==> src/rtl/interboard_tx_arbiter_if.sv <==
// rtl/interboard_tx_arbiter_if.sv - requester-side and link-side signals of the interboard transmit arbiter
interface interboard_tx_arbiter_if #(
  parameter int N_REQ = 2
);
  logic [N_REQ-1:0]   req_valid;
  logic [3*N_REQ-1:0] req_msg_type;
  logic [5*N_REQ-1:0] req_number;
  logic [N_REQ-1:0]   req_accept;
  logic [N_REQ-1:0]   req_done;
  logic               inter_ready;
  logic               transmit;
  logic               ctrl_en;
  logic [2:0]         ctrl_msg_type;
  logic [4:0]         ctrl_number;

  // master: the arbiter, which owns the link and answers the requesters
  modport master (
    input  req_valid, req_msg_type, req_number, inter_ready,
    output req_accept, req_done, transmit, ctrl_en, ctrl_msg_type, ctrl_number
  );

  modport slave (
    output req_valid, req_msg_type, req_number, inter_ready,
    input  req_accept, req_done, transmit, ctrl_en, ctrl_msg_type, ctrl_number
  );
endinterface

==> src/rtl/interboard_tx_arbiter.sv <==
// rtl/interboard_tx_arbiter.sv - round-robin owner of the shared interboard transmit channel
// Retransmission on ack timeout is enabled by defining INTERBOARD_TX_RETRY_EN.
module interboard_tx_arbiter #(
  parameter int N_REQ     = 2,
  parameter int TIMEOUT   = 1024,
  parameter int MAX_RETRY = 3
) (
  input  logic                    clk,
  input  logic                    rst,
  input  logic                    interboard_rst,
  interboard_tx_arbiter_if.master bus,
  output logic                    busy,
  output logic                    tx_error
);
  localparam int GW = (N_REQ > 1) ? $clog2(N_REQ) : 1;
  localparam int TW = $clog2(TIMEOUT);

  typedef enum logic [1:0] {IDLE, SEND, WAIT_ACK, DONE} state_t;

  state_t        state, state_nxt;
  logic          clr;
  logic [GW-1:0] last_grant, grant, cand;
  logic          grant_found, accept;
  logic [2:0]    sel_type;
  logic [4:0]    sel_number;
  logic [TW-1:0] timer;
  logic          timeout_hit, give_up, retry_ok;

  assign clr = rst | interboard_rst;

  // Scan from farthest to nearest so the requester right after last_grant wins.
  always_comb begin
    grant       = last_grant;
    grant_found = 1'b0;
    cand        = last_grant;
    for (int i = N_REQ; i >= 1; i--) begin
      cand = GW'((int'(last_grant) + i) % N_REQ);
      if (bus.req_valid[cand]) begin
        grant       = cand;
        grant_found = 1'b1;
      end
    end
  end

  always_comb begin
    sel_type   = '0;
    sel_number = '0;
    for (int i = 0; i < N_REQ; i++) begin
      if (grant == GW'(i)) begin
        sel_type   = bus.req_msg_type[3*i +: 3];
        sel_number = bus.req_number[5*i +: 5];
      end
    end
  end

  assign accept = (state == IDLE) && grant_found && !clr;

  always_comb begin
    bus.req_accept = '0;
    if (accept) bus.req_accept[grant] = 1'b1;
  end

  assign timeout_hit = (state == WAIT_ACK) && (timer == TW'(TIMEOUT - 1));

`ifdef INTERBOARD_TX_RETRY_EN
  localparam int RW = (MAX_RETRY > 0) ? $clog2(MAX_RETRY + 1) : 1;
  logic [RW-1:0] retry_cnt;

  assign retry_ok = retry_cnt < RW'(MAX_RETRY);

  always_ff @(posedge clk) begin
    if (clr || accept) retry_cnt <= '0;
    else if (timeout_hit && !bus.inter_ready && retry_ok) retry_cnt <= retry_cnt + 1'b1;
  end
`else
  logic unused_max_retry;
  assign unused_max_retry = (MAX_RETRY != 0);
  assign retry_ok         = 1'b0;
`endif

  always_comb begin
    state_nxt = state;
    give_up   = 1'b0;
    case (state)
      IDLE:     if (grant_found) state_nxt = SEND;
      SEND:     state_nxt = WAIT_ACK;
      WAIT_ACK: begin
        if (bus.inter_ready) state_nxt = DONE;
        else if (timeout_hit) begin
          if (retry_ok) state_nxt = SEND;
          else begin
            give_up   = 1'b1;
            state_nxt = DONE;
          end
        end
      end
      DONE:     state_nxt = IDLE;
      default:  state_nxt = IDLE;
    endcase
    if (clr) begin
      state_nxt = IDLE;
      give_up   = 1'b0;
    end
  end

  // Link outputs are decoded from the next state so they line up with it without glitches.
  always_ff @(posedge clk) begin
    if (clr) begin
      state             <= IDLE;
      last_grant        <= GW'(N_REQ - 1);
      timer             <= '0;
      bus.transmit      <= 1'b0;
      bus.ctrl_en       <= 1'b0;
      bus.ctrl_msg_type <= '0;
      bus.ctrl_number   <= '0;
      bus.req_done      <= '0;
      busy              <= 1'b0;
      tx_error          <= 1'b0;
    end else begin
      state        <= state_nxt;
      timer        <= (state == WAIT_ACK) ? timer + 1'b1 : '0;
      bus.transmit <= (state_nxt == SEND);
      bus.ctrl_en  <= (state_nxt == SEND) || (state_nxt == WAIT_ACK);
      busy         <= (state_nxt != IDLE);
      bus.req_done <= '0;
      if (state_nxt == DONE) bus.req_done[last_grant] <= 1'b1;
      if (accept) begin
        last_grant        <= grant;
        bus.ctrl_msg_type <= sel_type;
        bus.ctrl_number   <= sel_number;
        tx_error          <= 1'b0;
      end else if (give_up) begin
        tx_error <= 1'b1;
      end
    end
  end
endmodule

==> src/flat_wrapper.sv <==
// flat-port wrapper written by rule: the top's interface ports become plain ports
module interboard_tx_arbiter_flat 
#(
  parameter int N_REQ     = 2,
  parameter int TIMEOUT   = 1024,
  parameter int MAX_RETRY = 3
)
  (clk, rst, interboard_rst, busy, tx_error, bus_req_valid, bus_req_msg_type, bus_req_number, bus_inter_ready, bus_req_accept, bus_req_done, bus_transmit, bus_ctrl_en, bus_ctrl_msg_type, bus_ctrl_number);
  interboard_tx_arbiter_if #(.N_REQ(N_REQ)) bus_i ();
  input  logic clk;
  input  logic rst;
  input  logic interboard_rst;
  output logic busy;
  output logic tx_error;
  input wire logic [$bits(bus_i.req_valid)-1:0] bus_req_valid;
  input wire logic [$bits(bus_i.req_msg_type)-1:0] bus_req_msg_type;
  input wire logic [$bits(bus_i.req_number)-1:0] bus_req_number;
  input wire logic [$bits(bus_i.inter_ready)-1:0] bus_inter_ready;
  output wire logic [$bits(bus_i.req_accept)-1:0] bus_req_accept;
  output wire logic [$bits(bus_i.req_done)-1:0] bus_req_done;
  output wire logic [$bits(bus_i.transmit)-1:0] bus_transmit;
  output wire logic [$bits(bus_i.ctrl_en)-1:0] bus_ctrl_en;
  output wire logic [$bits(bus_i.ctrl_msg_type)-1:0] bus_ctrl_msg_type;
  output wire logic [$bits(bus_i.ctrl_number)-1:0] bus_ctrl_number;
  assign bus_i.req_valid = bus_req_valid;
  assign bus_i.req_msg_type = bus_req_msg_type;
  assign bus_i.req_number = bus_req_number;
  assign bus_i.inter_ready = bus_inter_ready;
  assign bus_req_accept = bus_i.req_accept;
  assign bus_req_done = bus_i.req_done;
  assign bus_transmit = bus_i.transmit;
  assign bus_ctrl_en = bus_i.ctrl_en;
  assign bus_ctrl_msg_type = bus_i.ctrl_msg_type;
  assign bus_ctrl_number = bus_i.ctrl_number;
  interboard_tx_arbiter #(.N_REQ(N_REQ), .TIMEOUT(TIMEOUT), .MAX_RETRY(MAX_RETRY)) u_core (.clk(clk), .rst(rst), .interboard_rst(interboard_rst), .bus(bus_i), .busy(busy), .tx_error(tx_error));
endmodule
==> config.mk <==
export PLATFORM = asap7
export DESIGN_NAME = interboard_tx_arbiter_flat
export DESIGN_NICKNAME = d
export VERILOG_FILES = /design/src/rtl/interboard_tx_arbiter_if.sv /design/src/rtl/interboard_tx_arbiter.sv /design/src/flat_wrapper.sv
export SDC_FILE = /design/constraint.sdc
export NUM_CORES = 1
export LEC_CHECK = 0
export ABC_AREA = 1
export BUFFER_PORTS_ARGS = -buffer_cell BUFx2_ASAP7_75t_R
export CAP_MARGIN = 25
export CORE_MARGIN = 1
export CORE_UTILIZATION = 45
export CORNER = BC
export DETAILED_ROUTE_END_ITERATION = 8
export PLACE_DENSITY = 0.8
export SYNTH_ARGS = -nofsm -noshare
export SYNTH_HDL_FRONTEND = slang
export SYNTH_SLANG_ARGS = --single-unit
==> constraint.sdc <==
# times in ps, capacitances in fF
create_clock -name clk -period 220 [get_ports clk]
set_input_delay 66 -clock clk [delete_from_list [all_inputs] [get_ports clk]]
set_output_delay 66 -clock clk [all_outputs]
set_load 5 [all_outputs]
Word-level counts from Yosys, hierarchy flattened
Cells that the tools add are included.
- register bits: 27
- bits in latches: 0
- memory bits (writable): 0
- bits in read-only memories: 0
- input bits: 22
- output and inout port bits: 16
- logic and storage cells: 65
- memories kept: 0
- add/sub/neg operators: 3
- multiply operators: 0
- divide/modulo/power cells: 0
- $lt $le $gt $ge: 6
- equality and inequality tests: 7
- shift-type cells: 0
- muxes and demuxes: 24
- bitwise gates (word level): 3
- reduce and logical (&&, ||, !) cells: 12
- operators with widths (kind ; number):
    $mux 1 ; 14
    $add 10x1->10 const B ; 1
    $eq 10x10->1 const B ; 1
    $mux 2 ; 5
    $eq 2x2->1 const B ; 4
    $lt 1x2->1 const B ; 4
    $pmux 2 s4 ; 1
    $reduce_or 2->1 ; 3
    $logic_and 1x1->1 ; 5
    $mux 5 ; 1
    $eq 2x1->1 const B ; 2
    $mux 3 ; 1
    $add 1x1->1 const B ; 2
    $demux 1 s1 ; 2
    $ge 1x1->1 const B ; 2
    $logic_not 2->1 ; 1
    $not 1->1 ; 2
    $reduce_bool 2->1 ; 1
    $logic_not 1->1 ; 1
    $logic_or 1x1->1 ; 1
    $or 1x1->1 ; 1

Logic depth before layout (Yosys ltp)
Gate-level depths: netlist of run 1.
- depth in word-level cells: 11
- depth in mapped cells: 6
- mapped depth without buffers: 6

Worst setup path after synthesis of run 1
OpenSTA, ideal clock, no wires.
- kind: input to output
- start: input rst
- end: output bus_req_accept[0]
- arrival: 154.8 ps
- required time: 154.0 ps
- path slack: -0.8 ps
- stages on the path: 6
- buffers on the path: 1
- path through: NOR2x2 -> INVx6 -> NOR2x2 -> BUFx12f -> NAND2x2 -> INVx1
- word-level cells in the longest chain between the ends: 4
- ends and longest elaborated chain (what ; line ; RTL):
    start, declared ; flat_wrapper.sv:11 ; input logic rst;
    $or 1x1->1 ; interboard_tx_arbiter.sv:29 ; assign clr = rst | interboard_rst;
    $logic_not 1->1 ; interboard_tx_arbiter.sv:56 ; assign accept = (state == IDLE) && grant_found && !clr;
    $logic_and 1x1->1 ; interboard_tx_arbiter.sv:56 ;
    $mux 2 ; interboard_tx_arbiter.sv:60 ; if (accept) bus.req_accept[grant] = 1'b1;
    end, declared ; flat_wrapper.sv:19 ; output wire logic [$bits(bus_i.req_accept)-1:0] bus_req_accept;
No other way between the ends.

Worst setup path after layout of run 1
- start: register u_core.state[1]
- end: output bus_req_accept[1]
- word-level cells in the longest chain between the ends: 4
- ends and longest elaborated chain (what ; line ; RTL):
    start, declared ; interboard_tx_arbiter.sv:20 ; state_t state, state_nxt;
    start signal, assigned ; interboard_tx_arbiter.sv:120 ; state <= state_nxt;
    $logic_not 2->1 ; interboard_tx_arbiter.sv:56 ;
    $logic_and 1x1->1 (2 in series) ; interboard_tx_arbiter.sv:56 ;
    $mux 2 ; interboard_tx_arbiter.sv:60 ;
No other way between the ends.

==> metrics, run 1 <==
Worst-Margin Slew 43.4 ps; die width 8.93 µm; syn nets 199; setup ws final -3.74 ps; htree depth 1; Slowest Stage Delay on Critical Path 43 ps; post-synthesis compound-gate area fraction 20.6%; largest family of logic cells by synthesized area simple AND/OR/NAND/NOR gates; status finished with violations; Initial Utilization 46.7%; RD Place Congestion 0.499; Final Hold Viols 0; die area 79.7 µm²; core area 46.3 µm²; Clk Latency, worst-skew pair 37 ps; Final Power 0.341 mW; ys async rst share 0%; Port-buffer cells 37; final WL 357 µm; nets@finish 253; Clock transition at path regs 33 ps; register area share after synthesis 36.4%; Final min period 224 ps; maxcap violations 0; I/O pin count 38; Lkg Pwr 16.0 nW; synth unique cells 22; area grow syn2layout 25.2%; Adder-Cell Fraction of Synth Area 0%; Final ANT Viol Nets 0; 1st-iter DRT viols 4; layout cell share with drive strength beyond 1 36.1%; largest net degree at the start of global routing 17; Die H 8.93 µm; Clock Skew 3.14 ps; Critical Path RT 154 ps; Mean Syn Cell Area 0.122 µm²; critical-path cell list AND2x2, NAND2x2, NOR2x2, INVx3, NOR2x1, BUFx3; DR WL/cell 1.28 µm; CP Launch Type register; Cells after DPL 269; Main synth FF type DFFHQNx1; TritonCTS clock tree done; top-area cell type share of the netlist area 36.4%; total CTS buffers 3; HP Class register to register; CTS Hold Bufs 0; DRC 0; Pre-Repair DR Iteration Count 2; number of global-route vias before repair 1533; Tcrit/Tclk final 102%; routed vias 1511; RSZ-0062 raised after global routing true; crit path DAT 158 ps; FF+latch count, synth 27; XOR/XNOR Fraction of Synth Area 0.742%; yosys warns 1; Total GRT Usage 5.80%; fin. max-slew vios 0; failing checks setup timing; routed length on M2 135 µm; maximum buffer depth of the clock tree 2; first-pass GRT wire length 596 µm; Final Setup Violations 2; Synth area leader DFFHQNx1; Top Layer Used M5; Final HPWL DP 281 µm; power density cells 12600 mW/mm²; Max Clock Freq 4.47 GHz; Congestion Overflow GR 0; antenna diode count 0; relative slew slack 86.4%; synth top area cells DFFHQNx1 36%, AOI21x1 12%, NAND2x1 8.5%; Critical Path Sink Type output port; post-route insts no fill 280; WL M3 171 µm; slowest stage cell, crit path DFFHQNx1; Mapped Cells 177; clock sinks 27; Root Driver BUFx2; Peak VDD IR 3510 µV; Cell Area, Synth 21.6 µm²; DR WL M4 25 µm; critical path class register to output port; Post-synth top cells 39 x INVx1, 27 x DFFHQNx1, 22 x AOI21x1; via/cell ratio 5.40; simple-gate area share of the yosys netlist 30.6%; Site Rows 25; critical path fanouts, max 3; most frequent cell after synthesis INVx1
registers in the layout (all words and copies together) (netlist names):
signal	count
u_core.timer	10
u_core.bus.ctrl_number	5
u_core.bus.ctrl_msg_type	3
u_core.bus.req_done	2
u_core.state	2
u_core.bus.ctrl_en	1
u_core.bus.transmit	1
u_core.busy	1
u_core.last_grant	1
u_core.tx_error	1
critical path: cells and delay by family (launching register included):
family	cells	cell delay, ps
flops	1	43
simple gates	4	51
buf+inv	2	25
placed cells by master (no fill, tap or decap):
cell type   n
XOR2x2      1
OAI21x1    13
BUFx2      39
NOR2x2      5
NAND3x1     2
NOR2x1      9
OA21x2      2
INVx1      38
OR2x2       2
NAND2x2     7
NAND2x1    20
INVx6       1
DFFHQNx1   26
AO21x1      2
AND3x1     12
DFFHQNx2    1
INVx2       2
INVx3       2
BUFx6f      1
AND2x2      4
NOR3x1      3
AOI21x1    22
BUFx3      16
layout make-up:
cell class              instances  area (µm²)
clock buffers                   4       0.292
fillers                       257        19.2
inverters                      43        2.04
multi-input cells             104        11.3
flip-flops and latches         27        7.89
well taps                      50        1.46
repair buffers                 52        4.10
per-stage QoR:
step / hold WS, ps / instance area, µm² / setup slack [ps] / TNS [ps] / utilization, %
after floorplan: 35.2 / 21.6 / 3.12 / 0 / -
after global placement: 37.2 / 26.0 / -0.292 / -0.333 / 56.1
after detailed placement: 36.9 / 26.0 / -2.77 / -4.91 / 56.1
after CTS: 38.7 / 26.7 / -3.48 / -6.55 / 57.8
after global routing: 39.9 / 27.1 / -9.53 / -17.7 / 58.5
final: 38.6 / 27.1 / -3.74 / -7.47 / 58.5
final timing paths:
check / slack (ps) / cells past startpoint / endpoint / start
worst max register to register: 61 / 7 / u_core.bus.ctrl_number[3]$_SDFFE_PP0P_ / u_core.state[1]$_SDFF_PP0_
worst min-delay path: 39 / 1 / u_core.tx_error$_SDFFE_PP0P_ / u_core.tx_error$_SDFFE_PP0P_
worst max-delay path: -4 / 6 / bus_req_accept[1] / u_core.state[1]$_SDFF_PP0_
worst min register to register: 39 / 1 / u_core.tx_error$_SDFFE_PP0P_ / u_core.tx_error$_SDFFE_PP0P_
layer usage:
metal | up-vias | GRT usage (%)
M3 | 63 | 11.7
M7 | - | 0
M2 | 773 | 11.9
M1 | 646 | -
M6 | 0 | 0
M4 | 29 | 1.63
M5 | 0 | 3.08
logic make-up (layout without fill, tap and decap cells):
kind of cell,count (synthesis),count (layout)
and+or+nand+nor,64,64
buffers and inverters,46,99
AOI/OAI and AO/OA,39,39
DFF,27,27
xor gates and xnor gates,1,1
repair_timing:
action,in CTS,in global routing
setup endpoints to repair,2,2
resized for setup,5,2
pin swaps,3,3
setup buffers,4,3
hold endpoints to repair,0,0
power by group:
part	internal [mW]	total, mW	switching [mW]
clock network	0.0245	0.0803	0.0557
registers	0.189	0.190	0.00172
logic	0.0303	0.0700	0.0397
No activity file was read; power rests on OpenSTA's default activity.
==> run 2, diff against run 1 <==
==> constraint.sdc (replaced) <==
# times in ps, capacitances in fF
create_clock -name clk -period 220 [get_ports clk]
set_input_delay 0 -clock clk [delete_from_list [all_inputs] [get_ports clk]]
set_output_delay 0 -clock clk [all_outputs]
set_load 5 [all_outputs]
==> run 2 against run 1 <==
The flow now finishes without violations. Sequential share of layout area decreased by 1.4 points. Wire length increased by 7.3%. Register-to-register slack got worse by 30 ps. Final area increased by 4.7%. Clock skew increased by 0.66 ps. Die area unchanged. Global-route usage increased by 0.32 points. Worst hold slack got worse by 35 ps. Largest power group unchanged.
==> metrics, run 2 (synthesis results as in run 1) <==
status finished clean; Comb pwr share 21.0% (+0.4 points); Die H 8.93 µm (unchanged); Cells on Worst Hold Path 5 (+4); P_sw 0.0963 mW (-0.85%); Final ANT Viol Nets 0 (unchanged); Clock Skew 3.80 ps (+0.660 ps); largest net degree at the start of global routing 18 (+1); FILL cells 215 (-16%); post-cts sizing count 0 (-5); Congestion Overflow GR 0 (unchanged); Lkg Pwr 16.6 nW (+3.7%); Seq pwr share 55.9% (about the same); RSZ-0062 raised after global routing false; reg2reg path depth 7 (unchanged); layout cell share with drive strength beyond 1 40.7% (+4.6 points); RR Endpoint u_core.bus.ctrl_number[4]$_SDFFE_PP0P_; 1st-iter DRT viols 4 (unchanged); Peak VDD IR 4360 µV (+24%); Worst-Margin Slew 64.4 ps (+20.9 ps); Final HPWL DP 271 µm (-3.9%); Tcrit/Tclk final 93.8% (-7.9 points); DR WL M4 29 µm (+16%); WL M3 190 µm (+11%); critical path fanouts, max 11 (+8); HP Class input port to register; first-pass GRT wire length 631 µm (+5.9%); Port-buffer cells 37 (unchanged); critical path class register to output port; Pre-Repair DR Iteration Count 3 (+1); Final Setup Violations 0 (-2); crit path DAT 206 ps (+49 ps); DRC 0 (unchanged); Max Clock Freq 4.84 GHz (+8.4%); final WL 383 µm (+7.3%); worst r2r src u_core.last_grant$_SDFFE_PP1P_; Top Registers u_core.timer x10, u_core.bus.ctrl_number x5, u_core.bus.ctrl_msg_type x3; Site Rows 25 (unchanged); die width 8.93 µm (unchanged); TritonCTS clock tree done; Critical Path RT 220 ps (+66 ps); largest register by flop count u_core.timer; Cells after DPL 261 (-3.0%); core area 46.3 µm² (unchanged); WHS Endpoint u_core.bus.ctrl_number[1]$_SDFFE_PP0P_; Initial Utilization 46.7% (unchanged); htree depth 1 (unchanged); Final min period 206 ps (-17.3 ps); Clock transition at path regs 33 ps (about the same); Clk Latency, worst-skew pair 38 ps (about the same); setup slack, reg-to-reg 31 ps (-30 ps); commonest non-fill, non-tap cells in the layout 79 x BUFx2, 39 x INVx1, 27 x DFFHQNx1; relative slew slack 79.9% (-6.5 points); Net Sw Frac 28.3% (-0.23 points); maximum buffer depth of the clock tree 2 (unchanged); most common cell after layout, fill and taps aside BUFx2; power density cells 12000 mW/mm² (-4.5%); setup TNS 0 ps (+7.47 ps); maxcap violations 0 (unchanged); Root Driver BUFx2; Final Power 0.341 mW (about the same); CTS Hold Bufs 38 (+38); Int Pwr 0.244 mW (+0.30%); number of global-route vias before repair 1573 (+2.6%); RD Place Congestion 0.506 (+1.5%); Hold Crit Start rst; die area 79.7 µm² (unchanged); I/O pin count 38 (unchanged); Critical Path Sink Type output port; CP Launch Type register; post-route insts no fill 303 (+8.2%); routed vias 1631 (+7.9%); Clk pwr share 23.1% (-0.5 points); nets@finish 276 (+9.1%); DR WL/cell 1.26 µm (-0.86%); Final Hold Viols 0 (unchanged); clock sinks 27 (unchanged); setup bufs post-CTS 0 (-4); via/cell ratio 5.38 (-0.25%); area grow syn2layout 31.1%; antenna diode count 0 (unchanged); fin. max-slew vios 0 (unchanged); Total GRT Usage 6.12% (+0.32 points); max reg flops 10 (unchanged); total CTS buffers 3 (unchanged); routed length on M2 145 µm (+7.4%)
[run 2: cell types whose count changed in the layout (fill, tap and decap cells not counted), sizes merged]
cell | previous run | this run
BUF | 56 | 79
[run 2: worst max-delay path by stage]
stage / from / to / slack, ps / cells after the start
floorplan: u_core.last_grant$_SDFFE_PP1P_ / u_core.bus.ctrl_msg_type[2]$_SDFFE_PP0P_ / 69 / 6
global placement: u_core.state[1]$_SDFF_PP0_ / u_core.bus.ctrl_number[1]$_SDFFE_PP0P_ / 56 / 6
CTS: u_core.state[1]$_SDFF_PP0_ / bus_req_accept[1] / 13 / 6
global route: u_core.state[1]$_SDFF_PP0_ / bus_req_accept[1] / 5 / 6
detailed placement: u_core.state[1]$_SDFF_PP0_ / u_core.bus.ctrl_number[1]$_SDFFE_PP0P_ / 55 / 6
finish: u_core.state[1]$_SDFF_PP0_ / bus_req_accept[1] / 14 / 6
[run 2: cell type report]
class                      instances  area (µm²)  area share [%]
sequential                        27        7.87            27.8
timing repair buffer              75        5.47            19.3
inverter                          43        2.01            7.10
clock buffer                       4       0.292            1.03
tap                               50        1.46            5.15
multi-input combinational        104        11.2            39.6
[run 2: per-layer routing]
| layer | share of wire, % | global-route usage, % | vias to the layer above |
|---|---|---|---|
| M4 | 7.6 | 2.47 | 23 |
| M6 | 0 | 0 | 0 |
| M3 | 50 | 13.0 | 69 |
| M2 | 38 | 12.5 | 847 |
| M5 | 4.4 | 1.65 | 0 |
| M7 | 0 | 0 | - |
| M1 | - | - | 692 |
[run 2: through the flow]
stage / hold slack, ps / setup slack [ps] / instance area [µm²] / utilization, %
3_5_place_dp: 23.6 / 54.6 / 25.3 / 54.6
6_report: 3.36 / 13.6 / 28.3 / 61.2
4_1_cts: 3.49 / 12.9 / 28.3 / 61.2
3_3_place_gp: 23.7 / 56.4 / 25.3 / 54.6
5_1_grt: 3.45 / 5.38 / 28.3 / 61.2
2_1_floorplan: 5.31 / 69.1 / 21.6 / -
[run 2: power groups by stage]
stage / combinational (mW) / clock, mW / sequential, mW
after floorplan: 0.0470 / 0 / 0.197
after global placement: 0.0589 / 0 / 0.197
after detailed placement: 0.0593 / 0 / 0.198
after CTS: 0.0712 / 0.0795 / 0.190
after global routing: 0.0743 / 0.0839 / 0.191
final: 0.0717 / 0.0786 / 0.190
[run 2: critical path, stage by stage (launching register included)]
cell and delay (ps):
DFFHQNx1 47, AND2x2 21, NAND2x2 13, NOR2x2 27, INVx3 28, NOR2x1 11, BUFx2 21
